### config.mk
export PLATFORM = ihp-sg13g2
export DESIGN_NAME = prod_accum
export DESIGN_NICKNAME = d
export VERILOG_FILES = /design/src/rtl/prod_accum_pkg.sv /design/src/rtl/prod_accum_sat_add.sv /design/src/rtl/prod_accum.sv
export SDC_FILE = /design/constraint.sdc
export NUM_CORES = 1
export LEC_CHECK = 0
export ABC_AREA = 0
export BUFFER_PORTS_ARGS = -buffer_cell sg13g2_buf_4
export CAP_MARGIN = 5
export CORE_MARGIN = 17
export CORE_UTILIZATION = 50
export CTS_BUF_LIST = sg13g2_buf_8
export DETAILED_ROUTE_END_ITERATION = 8
export PLACE_DENSITY = 0.83
export SLEW_MARGIN = 5
export SYNTH_ARGS = -nofsm -noshare
export SYNTH_HDL_FRONTEND = slang
export SYNTH_HIERARCHICAL = 1
export SYNTH_SLANG_ARGS = --single-unit
export TNS_END_PERCENT = 5
### constraint.sdc
create_clock -name clk -period 2.3 [get_ports clk]
set_clock_uncertainty 0.1 [all_clocks]
set_input_delay 0.46 -clock clk [delete_from_list [all_inputs] [get_ports clk]]
set_output_delay 0.46 -clock clk [all_outputs]
set_load 0.02 [all_outputs]
### src/rtl/prod_accum_pkg.sv
// Shared types and default sizing for the product accumulator.
package prod_accum_pkg;

    typedef enum logic [1:0] {
        IDLE  = 2'd0,
        ACCUM = 2'd1,
        HOLD  = 2'd2
    } state_e;

    localparam int PROD_W_DEF  = 8;
    localparam int ACC_W_DEF   = 12;
    localparam int N_TERMS_DEF = 4;

endpackage

### src/rtl/prod_accum_sat_add.sv
// Combinational W-bit unsigned adder; wraps by default, saturates and flags
// overflow when PROD_ACCUM_SAT_EN is defined.
module sat_add #(
    parameter int W = 12
) (
    input  logic [W-1:0] a_i,
    input  logic [W-1:0] b_i,
    output logic [W-1:0] sum_o,
    output logic         ovf_o
);

`ifdef PROD_ACCUM_SAT_EN
    logic [W:0] full;

    assign full  = {1'b0, a_i} + {1'b0, b_i};
    assign sum_o = full[W] ? {W{1'b1}} : full[W-1:0];
    assign ovf_o = full[W];
`else
    assign sum_o = a_i + b_i;
    assign ovf_o = 1'b0;
`endif

endmodule

### src/rtl/prod_accum.sv
// Sums groups of N_TERMS products and offers each sum on a valid/ready port.
// Optional saturating add and overflow flag: define PROD_ACCUM_SAT_EN.
//
//   state | meaning
//   IDLE  | waiting for the first product of a group; acc_out keeps last sum
//   ACCUM | group in progress, term_cnt products taken so far
//   HOLD  | finished sum presented on acc_out, input stalled
module prod_accum
    import prod_accum_pkg::*;
#(
    parameter int PROD_W  = PROD_W_DEF,
    parameter int ACC_W   = ACC_W_DEF,
    parameter int N_TERMS = N_TERMS_DEF
) (
    input  logic                           clk,
    input  logic                           rst_a,
    input  logic                           clr,
    input  logic [PROD_W-1:0]              prod_in,
    input  logic                           prod_valid,
    output logic                           prod_ready,
    output logic [ACC_W-1:0]               acc_out,
    output logic                           acc_valid,
    input  logic                           acc_ready,
    output logic [$clog2(N_TERMS+1)-1:0]   term_cnt,
    output logic                           acc_ovf
);

    localparam int CNT_W = $clog2(N_TERMS + 1);
    localparam logic [CNT_W-1:0] N_LAST = CNT_W'(N_TERMS);

    state_e             state_q, state_d;
    logic [ACC_W-1:0]   acc_q, acc_d;
    logic [CNT_W-1:0]   cnt_q, cnt_d;
    logic               ovf_q, ovf_d;

    logic               xfer_in;
    logic [ACC_W-1:0]   add_a, add_sum;
    logic               add_ovf;
    logic [CNT_W-1:0]   cnt_inc;

    assign prod_ready = (state_q != HOLD);
    assign acc_valid  = (state_q == HOLD);
    assign xfer_in    = prod_valid & prod_ready;
    assign cnt_inc    = cnt_q + CNT_W'(1);

    // First product of a group adds to zero, so one adder covers both cases.
    assign add_a = (state_q == ACCUM) ? acc_q : '0;

    sat_add #(
        .W (ACC_W)
    ) u_add (
        .a_i   (add_a),
        .b_i   (ACC_W'(prod_in)),
        .sum_o (add_sum),
        .ovf_o (add_ovf)
    );

    always_comb begin
        state_d = state_q;
        acc_d   = acc_q;
        cnt_d   = cnt_q;
        ovf_d   = ovf_q;
        if (clr) begin
            state_d = IDLE;
            acc_d   = '0;
            cnt_d   = '0;
            ovf_d   = 1'b0;
        end else begin
            case (state_q)
                IDLE: begin
                    if (xfer_in) begin
                        acc_d   = add_sum;
                        cnt_d   = CNT_W'(1);
                        ovf_d   = add_ovf;
                        state_d = (N_TERMS == 1) ? HOLD : ACCUM;
                    end
                end
                ACCUM: begin
                    if (xfer_in) begin
                        acc_d = add_sum;
                        cnt_d = cnt_inc;
                        ovf_d = ovf_q | add_ovf;
                        if (cnt_inc == N_LAST) begin
                            state_d = HOLD;
                        end
                    end
                end
                HOLD: begin
                    // prod_ready is low here, so the next group starts a cycle later.
                    if (acc_ready) begin
                        state_d = IDLE;
                        cnt_d   = '0;
                        ovf_d   = 1'b0;
                    end
                end
                default: begin
                    state_d = IDLE;
                end
            endcase
        end
    end

    always_ff @(posedge clk or negedge rst_a) begin
        if (!rst_a) begin
            state_q <= IDLE;
            acc_q   <= '0;
            cnt_q   <= '0;
            ovf_q   <= 1'b0;
        end else begin
            state_q <= state_d;
            acc_q   <= acc_d;
            cnt_q   <= cnt_d;
            ovf_q   <= ovf_d;
        end
    end

    assign acc_out  = acc_q;
    assign term_cnt = cnt_q;
    assign acc_ovf  = ovf_q;

endmodule

==> summary.md, run 1 <==
| Metric | Value |
|---|---|
| Remaining DRCs | `0` |
| # hold bufs at CTS | `0` |
| ANT cells | `0` |
| Busiest layer in global routing | `Metal2` |
| Non-filler cells, final | `244` |
| VDD IR max | `6.84 mV` |
| Share of cells above drive strength 1 | `0.156` |
| Post-synthesis sequential area ratio | `0.347` |
| Syn Inst Count | `189` |
| Row Count | `18` |
| Top cell type's share of synthesized area | `0.347` |
| Area contributors post-synth | `dfrbpq_1, nand2_1, xnor2_1, and2_1, a21oi_1` |
| Critical path type | `flop to flop` |
| Area growth from synthesis to layout | `26.1%` |
| Status | `finished, final reports clean` |
| Cts bufs inserted | `5` |
| Post-DR vias/cell | `5.59` |
| Power per cell area | `261 nW/µm²` |
| CP max stage cell | `nor2b_1` |
| CP Max Fanout | `7` |
| XOR/XNOR Fraction of Synth Area | `0.131` |
| Slew @ Worst Pin | `255 ps` |
| CP bufs+invs | `0` |
| Placed insts | `237` |
| Clock root buffer | `buf_8` |
| Gr ovfl total | `0` |
| Final Hold Fails | `0` |
| Synth Register Bits | `18` |
| CTS resizes | `0` |
| Synth Flop Type | `dfrbpq_1` |
| Slack of the critical path | `204 ps` |
| Largest family of logic cells by synthesized area | `simple AND/OR/NAND/NOR gates` |
| Final Cycle Share | `0.911` |
| Well Taps | `0` |
| First-pass DRT Iterations | `4` |
| Yosys cell types | `28` |
| Max-fanout violation count | `0` |
| Clock Latency Late Sink | `140 ps` |
| First DRT Iteration DRCs | `67` |
| Die height | `105 µm` |
| Io pins | `31` |
| Multiplexer area fraction after synthesis | `0` |
| Grt Metal4 use | `0.000885` |
| Data arrival, critical path | `2010 ps` |
| Hold Slack | `212 ps` |
| RSZ-0062 raised after global routing | `false` |
| Hpwl dp | `4010 µm` |
| All-layer global routing usage | `0.0676` |
| Via Count | `1,364` |
| Critical Path Sink Type | `flop` |
| CTS tree | `done` |
| Setup TNS | `0 ps` |
| Leading area contributor after synthesis | `dfrbpq_1` |
| Post-synthesis compound-gate area fraction | `0.116` |
| Fillers | `257` |
| Critical path's most frequent cell | `o21ai_1` |
| Mean post-synth cell area | `13.4 µm²` |
| Antenna violations before repair | `0` |
| Die ar. | `11,100 µm²` |
| Top post-synthesis cells by count | `nand2_1, and2_1, dfrbpq_1` |
| Hold WC Path Type | `flop to flop` |
| Synth warn | `4` |
| RD Place Congestion | `0.459` |
| Most common cell in the netlist | `nand2_1` |
| Worst path top cell family by delay | `compound AO/OA/AOI/OAI gates` |
| Leakage power | `120 nW` |
| Fmax | `477 MHz` |
| Metal3 Track Usage GR | `0.0888` |
| Synth Cell Area | `2540 µm²` |
| Largest net degree at the start of global routing | `9` |
| Slowest stage delay, CP | `240 ps` |
| Global Route Metal2 Usage | `0.194` |
| Vias in the first global route | `1,369` |
| Final worst path period need | `2100 ps` |
| Fin nets | `257` |
| Clk sinks | `18` |
| Pre-CTS setup slack | `260 ps` |
| Worst setup SP type | `flop` |
| Longest Clk Path Bufs | `2` |
| CORE AREA | `4800 µm²` |
| Final WL | `4930 µm` |
| Max-slew violations | `0` |
| WP data required | `2210 ps` |
| Final Setup Violations | `0` |
| Routed Antenna Nets | `0` |
| First-pass GRT wire length | `8180 µm` |
| Clock slew at reported path FFs | `30 ps` |
| Initial Util | `0.529` |
| Simple-gate share of the synthesized area | `0.360` |
| Die Wd | `105 µm` |
| Htree depth | `2` |
| Drt wl/cell | `20.2 µm` |
| I/O Buffers | `30` |
| Max-cap violations | `0` |
| Rel. slew slack | `0.898` |
| Total setup buffers inserted after CTS | `0` |
| CP Cell Sequence | `nor2b_1 -> and2_1 -> a22oi_1 -> o21ai_1 -> a21o_1 -> a22oi_1 -> nor3_1 -> o21ai_1 -> nand2_1 -> o21ai_1 -> xnor2_1 -> nand2_1 -> a21oi_1` |
flip-flops by register name, indices dropped and copies added, names as in the netlist:
| signal | flops |
|---|---|
| acc_ovf | 1 |
| acc_out | 12 |
| term_cnt | 3 |
| state_q | 2 |
per-stage QoR:
step	util	total power, mW	instance area [µm²]
2_1_floorplan	-	0.534	2640
3_3_place_gp	0.641	0.586	3080
3_5_place_dp	0.641	0.589	3080
4_1_cts	0.667	0.842	3200
5_1_grt	0.667	0.868	3200
6_report	0.667	0.837	3200
path summary, 6_finish.rpt:
kind,endpoint,start,slack [ps],cells past startpoint
max in group asynchronous,acc_out[8],rst_a,1380,2
min reg2reg,acc_out[9],acc_out[9],210,2
max,acc_out[10],state_q[1],200,13
min,acc_out[9],acc_out[9],210,2
max reg2reg,acc_out[10],state_q[1],200,13
min in group asynchronous,acc_out[9],rst_a,400,1
area by class of cell:
type / count / area, µm² / area share
clock buffers: 5 / 118 / 0.0368
clock inverters: 2 / 10.9 / 0.00340
inverters: 5 / 27.2 / 0.00849
multi-input cells: 158 / 1540 / 0.481
flip-flops and latches: 18 / 882 / 0.275
tie cells: 16 / 116 / 0.0362
repair buffers: 40 / 508 / 0.159
per-layer routing:
metal / routed length (µm) / vias up / part of all wire
Metal1: - / 746 / -
Metal2: 2910 / 597 / 0.59
Metal3: 1880 / 21 / 0.38
Metal4: 139 / 0 / 0.028
Metal5: 0 / - / 0
cell families (layout without fill, tap and decap cells):
group,count (synthesis),in the layout
XOR/XNOR,23,23
AO/OA/AOI/OAI,31,31
AND/OR/NAND/NOR,104,104
buffers and inverters,11,52
other,2,16
flip-flops,18,18
worst register-to-register path: stages (launching register included):
cell and delay, ps:
dfrbpq_1 230, nor2b_1 240, and2_1 180, a22oi_1 100
o21ai_1 140, a21o_1 180, a22oi_1 120, nor3_1 130
o21ai_1 120, nand2_1 80, o21ai_1 90, xnor2_1 100
nand2_1 80, a21oi_1 70
cell usage in the layout (no fill, tap or decap), drive strengths merged, types with 2 or more instances in the layout:
master	instances
a21oi	16
a22oi	5
and2	20
buf	45
dfrbpq	18
inv	7
nand2	37
nand2b	3
nand3	9
nand3b	2
nand4	10
nor2	6
nor2b	5
nor3	3
o21ai	9
or2	6
or3	2
tielo	16
xnor2	16
xor2	7
where the power goes:
part / switching [mW] / internal (mW) / total [mW]
clock: 0.0884 / 0.163 / 0.251
sequential: 0.0100 / 0.446 / 0.456
combinational: 0.0699 / 0.0598 / 0.130
(Power assumes the default switching activity.)
==> run 2, diff against run 1 <==
==> constraint.sdc (replaced) <==
create_clock -name clk -period 2.3 [get_ports clk]
set_clock_uncertainty 0.1 [all_clocks]
set_input_delay 0.69 -clock clk [delete_from_list [all_inputs] [get_ports clk]]
set_output_delay 0.69 -clock clk [all_outputs]
set_load 0.02 [all_outputs]
==> run 2 against run 1 <==
Critical path depth down 1. Non-clock buffer count unchanged. Critical path type is now input port to flop. Highest routed layer unchanged. Largest cell class unchanged. Worst setup slack worse by 30 ps. Via count down 0.66%. Sequential power about the same. Clock power down 2%. Register-to-register slack better by 80 ps. Wire length unchanged. Core utilization up 0.076 points. Power down 0.44%. Largest power group unchanged. Global-route usage down 0.13 points.
==> summary.md, run 2 (same netlist as run 1, synthesis figures left out) <==
| Metric | Value |
|---|---|
| Vias in the first global route | `1,371 (was 1,369)` |
| Drt wl/cell | `20.2 µm (unchanged)` |
| Clock Latency Late Sink | `140 ps (about the same)` |
| WP data required | `2210 ps (about the same)` |
| Die Wd | `105 µm (unchanged)` |
| Leakage power | `117 nW (was 120 nW)` |
| Hold WC Path Type | `flop to flop (unchanged)` |
| Final Setup Violations | `0 (unchanged)` |
| First-pass GRT wire length | `8170 µm (was 8180 µm)` |
| # hold bufs at CTS | `0 (unchanged)` |
| Multi-input logic area | `1550 µm² (was 1540 µm²)` |
| VDD IR max | `4.82 mV (was 6.84 mV)` |
| Die ar. | `11,100 µm² (unchanged)` |
| Htree depth | `2 (unchanged)` |
| Critical path type | `input port to flop (was flop to flop)` |
| Sequential cell area | `882 µm² (unchanged)` |
| Final Hold Fails | `0 (unchanged)` |
| Routed Antenna Nets | `0 (unchanged)` |
| Fillers | `262 (was 257)` |
| Largest net degree at the start of global routing | `9 (unchanged)` |
| Longest Clk Path Bufs | `2 (unchanged)` |
| Hpwl dp | `4000 µm (was 4010 µm)` |
| Max-cap violations | `0 (unchanged)` |
| Initial Util | `0.529 (unchanged)` |
| Final worst path period need | `2130 ps (was 2100 ps)` |
| ANT cells | `0 (unchanged)` |
| First DRT Iteration DRCs | `79 (was 67)` |
| Io pins | `31 (unchanged)` |
| Slew @ Worst Pin | `212 ps (was 255 ps)` |
| Gr ovfl total | `0 (unchanged)` |
| Share of cells above drive strength 1 | `0.160 (was 0.156)` |
| Clock slew at reported path FFs | `20 ps (was 30 ps)` |
| Status | `finished, final reports clean (unchanged)` |
| Most frequent cells in the layout | `nand2_1, buf_4, and2_1, dfrbpq_1 (unchanged)` |
| Max FFs per register | `12 (unchanged)` |
| Antenna violations before repair | `0 (unchanged)` |
| CP Cell Sequence | `buf_4 -> a22oi_1 -> o21ai_1 -> a21o_1 -> a22oi_1 -> nor3_1 -> o21ai_1 -> nand2_1 -> o21ai_1 -> xnor2_1 -> nand2_1 -> a21oi_1 (was nor2b_1 -> and2_1 -> a22oi_1 -> o21ai_1 -> a21o_1 -> a22oi_1 -> nor3_1 -> o21ai_1 -> nand2_1 -> o21ai_1 -> xnor2_1 -> nand2_1 -> a21oi_1)` |
| Fin nets | `257 (unchanged)` |
| Critical path's most frequent cell | `o21ai_1 (unchanged)` |
| Clock root buffer | `buf_8 (unchanged)` |
| Cts bufs inserted | `5 (unchanged)` |
| Metal4 WL | `121 µm (was 139 µm)` |
| Metal3 routed WL | `1920 µm (was 1880 µm)` |
| First-pass DRT Iterations | `4 (unchanged)` |
| Area growth from synthesis to layout | `26.2% (was 26.1%)` |
| Metal2 wire length | `2880 µm (was 2910 µm)` |
| Fmax | `470 MHz (was 477 MHz)` |
| Remaining DRCs | `0 (unchanged)` |
| Clk sinks | `18 (unchanged)` |
| I/O Buffers | `30 (unchanged)` |
| CTS tree | `done (unchanged)` |
| Total setup buffers inserted after CTS | `0 (unchanged)` |
| Max-slew violations | `0 (unchanged)` |
| All-layer global routing usage | `0.0662 (was 0.0676)` |
| Max-fanout violation count | `0 (unchanged)` |
| Slowest stage delay, CP | `170 ps (was 240 ps)` |
| Setup TNS | `0 ps (unchanged)` |
| CORE AREA | `4800 µm² (unchanged)` |
| Data arrival, critical path | `2040 ps (was 2010 ps)` |
| Final instance area | `3210 µm² (was 3200 µm²)` |
| Post-DR vias/cell | `5.55 (was 5.59)` |
| Rel. slew slack | `0.915 (was 0.898)` |
| CP Max Fanout | `4 (was 7)` |
| RSZ-0062 raised after global routing | `false (unchanged)` |
| Final Cycle Share | `0.924 (was 0.911)` |
| Critical Path Sink Type | `flop (unchanged)` |
| Well Taps | `0 (unchanged)` |
| Final WL | `4930 µm (unchanged)` |
| CP max stage cell | `a21o_1 (was nor2b_1)` |
| Commonest non-fill, non-tap cell in the layout | `nand2_1 (unchanged)` |
| Row Count | `18 (unchanged)` |
| Via Count | `1,355 (was 1,364)` |
| RD Place Congestion | `0.459 (about the same)` |
| Die height | `105 µm (unchanged)` |
| Placed Area | `3080 µm² (unchanged)` |
| Worst setup SP type | `input port (was flop)` |
| Power per cell area | `260 nW/µm² (was 261 nW/µm²)` |
## run 2: worst paths after layout
kind                                 start           to  slack, ps  cells past startpoint
worst max-delay path            prod_in[1]  acc_out[10]        170                     12
worst min-delay path            acc_out[0]   acc_out[0]        210                      2
worst max register to register  state_q[1]  acc_out[10]        280                     13
worst min register to register  acc_out[0]   acc_out[0]        210                      2
max in group asynchronous            rst_a   acc_out[6]       1180                      2
min in group asynchronous            rst_a   state_q[1]        640                      1
## run 2: power by group
part	switching [mW]	internal, mW	total (mW)
registers	0.00997	0.446	0.456
logic	0.0694	0.0602	0.130
clock network	0.0849	0.162	0.247
total	0.164	0.669	0.833
## run 2: timing repair
item	in CTS	in global routing
resized for setup	0	1
hold endpoints to repair	0	0
endpoints found under the setup margin	0	1
## run 2: metal layers
layer / vias up / share of wire / GRT usage
Metal1: 740 / - / -
Metal2: 588 / 0.58 / 0.184
Metal3: 27 / 0.39 / 0.0928
Metal4: 0 / 0.025 / 0
Metal5: - / 0 / 0
## run 2: stage by stage
stage	hold slack, ps	total power [mW]	setup WS (ps)	utilization	std cells
detailed placement	204	0.588	54.4	0.641	237
CTS	211	0.837	194	0.667	244
global route	235	0.866	53.2	0.668	244
global placement	197	0.586	117	0.641	237
floorplan	240	0.534	297	-	203
finish	212	0.833	174	0.668	244
## run 2: area by class of cell
type,count,area share
clock buffer,5,0.0368
clock inverter,2,0.00339
inverter,5,0.00848
multi-input combinational,158,0.482
sequential,18,0.275
tie,16,0.0362
timing repair buffer,40,0.158
## run 2: critical path, delay by kind of cell
| family | cells | cell delay (ps) |
|---|---|---|
| AOI/OAI and AO/OA | 7 | 890 |
| xor gates and xnor gates | 1 | 120 |
| buffers and inverters | 1 | 60 |
| and+or+nand+nor | 3 | 270 |
==> run 3, diff against run 2 <==
--- a/config.mk
+++ b/config.mk
@@ -7,7 +7,6 @@
 export LEC_CHECK = 0
 export ABC_AREA = 0
 export BUFFER_PORTS_ARGS = -buffer_cell sg13g2_buf_4
-export CAP_MARGIN = 5
 export CORE_MARGIN = 17
 export CORE_UTILIZATION = 50
 export CTS_BUF_LIST = sg13g2_buf_8
==> constraint.sdc (replaced) <==
create_clock -name clk -period 2.2 [get_ports clk]
set_clock_uncertainty 0.1 [all_clocks]
set_input_delay 0.66 -clock clk [delete_from_list [all_inputs] [get_ports clk]]
set_output_delay 0.66 -clock clk [all_outputs]
set_load 0.02 [all_outputs]
==> run 3 against run 2 <==
Clock power grew 4%. Wire length grew 2.6%. Combinational power grew 5%. Critical path type unchanged. Critical path depth is the same.
==> summary.md, run 3 (same netlist as run 1, synthesis figures left out) <==
| Metric | Value |
|---|---|
| Die Wd | `105 µm (unchanged)` |
| Via Count | `1,370 (was 1,355)` |
| Row Count | `18 (unchanged)` |
| Slew @ Worst Pin | `173 ps (was 212 ps)` |
| Total power draw | `0.872 mW (was 0.833 mW)` |
| First-pass DRT Iterations | `4 (unchanged)` |
| CTS tree | `done (unchanged)` |
| Initial Util | `0.529 (unchanged)` |
| Clock root buffer | `buf_8 (unchanged)` |
| Remaining DRCs | `0 (unchanged)` |
| Most frequent cells in the layout | `nand2_1, buf_4, and2_1, dfrbpq_1 (unchanged)` |
| First-pass GRT wire length | `8400 µm (was 8170 µm)` |
| Vias in the first global route | `1,446 (was 1,371)` |
| Max-fanout violation count | `0 (unchanged)` |
| Reg power frac | `0.547 (about the same)` |
| Antenna violations before repair | `0 (unchanged)` |
| Io pins | `31 (unchanged)` |
| Max FFs per register | `12 (unchanged)` |
| RR Startpoint | `state_q[0] (was state_q[1])` |
| Well Taps | `0 (unchanged)` |
| Hold WC Path Type | `flop to flop (unchanged)` |
| Max-cap violations | `0 (unchanged)` |
| Die height | `105 µm (unchanged)` |
| Largest net degree at the start of global routing | `9 (unchanged)` |
| Hold Slack | `210 ps (was 212 ps)` |
| Die ar. | `11,100 µm² (unchanged)` |
| Final instance area | `3240 µm² (was 3210 µm²)` |
| Clock slew at reported path FFs | `30 ps (was 20 ps)` |
| Drt wl/cell | `20.5 µm (was 20.2 µm)` |
| Worst setup SP type | `input port (unchanged)` |
| Post-DR vias/cell | `5.55 (about the same)` |
| Hpwl dp | `3950 µm (was 4000 µm)` |
| Switching share of power | `0.197 (about the same)` |
| Commonest non-fill, non-tap cell in the layout | `nand2_1 (unchanged)` |
| Final WL | `5060 µm (was 4930 µm)` |
| Routed Antenna Nets | `0 (unchanged)` |
| Hold path cells | `2 (unchanged)` |
| Fillers | `249 (was 262)` |
| Area growth from synthesis to layout | `27.3% (was 26.2%)` |
| Internal Power | `0.700 mW (was 0.669 mW)` |
| Power per cell area | `269 nW/µm² (was 260 nW/µm²)` |
| Reg2reg path depth | `13 (unchanged)` |
| Leakage power | `118 nW (was 117 nW)` |
| Rel. slew slack | `0.931 (was 0.915)` |
| RD Place Congestion | `0.459 (about the same)` |
| Clk sinks | `18 (unchanged)` |
| CORE AREA | `4800 µm² (unchanged)` |
| Clock Power Share | `0.296 (was 0.297)` |
| Hold_sp | `acc_out[8] (was acc_out[0])` |
| Fmax | `486 MHz` |
| ANT cells | `0 (unchanged)` |
| Cts bufs inserted | `5 (unchanged)` |
| All-layer global routing usage | `0.0679 (was 0.0662)` |
| WP data required | `2110 ps (was 2210 ps)` |
| # hold bufs at CTS | `0 (unchanged)` |
| R2r setup slk | `260 ps (was 280 ps)` |
| Final Cycle Share | `0.935` |
| Final worst path period need | `2060 ps` |
| Status | `finished, final reports clean (unchanged)` |
| Slack of the critical path | `144 ps (was 174 ps)` |
| Placed Area | `3090 µm² (was 3080 µm²)` |
| Longest Clk Path Bufs | `2 (unchanged)` |
| Final Hold Fails | `0 (unchanged)` |
| CP Max Fanout | `4 (unchanged)` |
| Combinational power share | `0.157 (was 0.156)` |
| Pre-CTS setup slack | `5.38 ps (was 54.4 ps)` |
| RSZ-0062 raised after global routing | `true (was false)` |
| Share of cells above drive strength 1 | `0.162 (was 0.160)` |
| First DRT Iteration DRCs | `73 (was 79)` |
| Fin nets | `260 (was 257)` |
| Gr ovfl total | `0 (unchanged)` |
| I/O Buffers | `30 (unchanged)` |
| VDD IR max | `1.93 mV (was 4.82 mV)` |
| Clock Latency Late Sink | `140 ps (about the same)` |
| Final Setup Violations | `0 (unchanged)` |
| R2r endpoint | `acc_out[11] (was acc_out[10])` |
| Max-slew violations | `0 (unchanged)` |
| Critical path type | `input port to flop (unchanged)` |
| Setup TNS | `0 ps (unchanged)` |
| Htree depth | `2 (unchanged)` |
| Data arrival, critical path | `1970 ps (was 2040 ps)` |
| Worst Hold End | `acc_out[8] (was acc_out[0])` |
| Critical Path Sink Type | `flop (unchanged)` |
| Sw Pwr | `0.172 mW (was 0.164 mW)` |
run 3: cell types whose count changed in the layout (fill, tap and decap cells not counted), sizes merged:
cell  delta
buf      +3
run 3: power by group through the flow:
stage	Combinational [mW]	Clock, mW	Sequential [mW]
after CTS	0.137	0.262	0.477
final	0.137	0.258	0.477
after global placement	0.133	0	0.480
after detailed placement	0.135	0	0.480
after floorplan	0.0703	0	0.488
after global routing	0.152	0.275	0.478
run 3: how the worst max path moves through the flow:
stage | end | depth (start not counted) | startpoint | slack [ps]
5_1_grt | acc_out[11] | 12 | prod_in[1] | -20
3_3_place_gp | acc_out[11] | 12 | prod_in[1] | 30
4_1_cts | acc_out[11] | 12 | prod_in[1] | 120
6_report | acc_out[11] | 12 | prod_in[1] | 140
3_5_place_dp | acc_out[11] | 12 | prod_in[1] | 5
2_1_floorplan | acc_out[11] | 11 | prod_in[1] | 230
run 3: routing by layer:
layer	vias to the layer above	track usage	wire, µm
Metal5	-	0	0
Metal1	751	-	-
Metal3	34	0.0905	1870
Metal2	585	0.189	2990
Metal4	0	0.00575	196
run 3: final cells by class:
class / instances / area (µm²) / share of cell area
Multi-Input combinational cell: 158 / 1550 / 0.480
Sequential cell: 18 / 882 / 0.272
Timing Repair Buffer: 43 / 530 / 0.164
Clock buffer: 5 / 118 / 0.0364
Tie cell: 16 / 116 / 0.0359
Inverter: 5 / 27.2 / 0.00841
Clock inverter: 2 / 10.9 / 0.00336
run 3: timing repair:
item	in CTS	in global routing
setup buffers	0	1
resized for setup	0	2
endpoints found under the setup margin	0	2
run 3: per-stage QoR:
step | cells | util
finish | 247 | 0.674
global route | 247 | 0.674
global placement | 239 | 0.644
floorplan | 203 | -
detailed placement | 239 | 0.644
CTS | 246 | 0.670
run 3: worst max-delay path: stages:
cell,delay [ps]
buf_4,60
a22oi_1,100
o21ai_1,110
a21o_1,170
a22oi_1,140
nor3_1,80
o21ai_1,160
a22oi_1,130
nor3_2,120
xnor2_1,100
nand2_1,60
a21oi_1,80
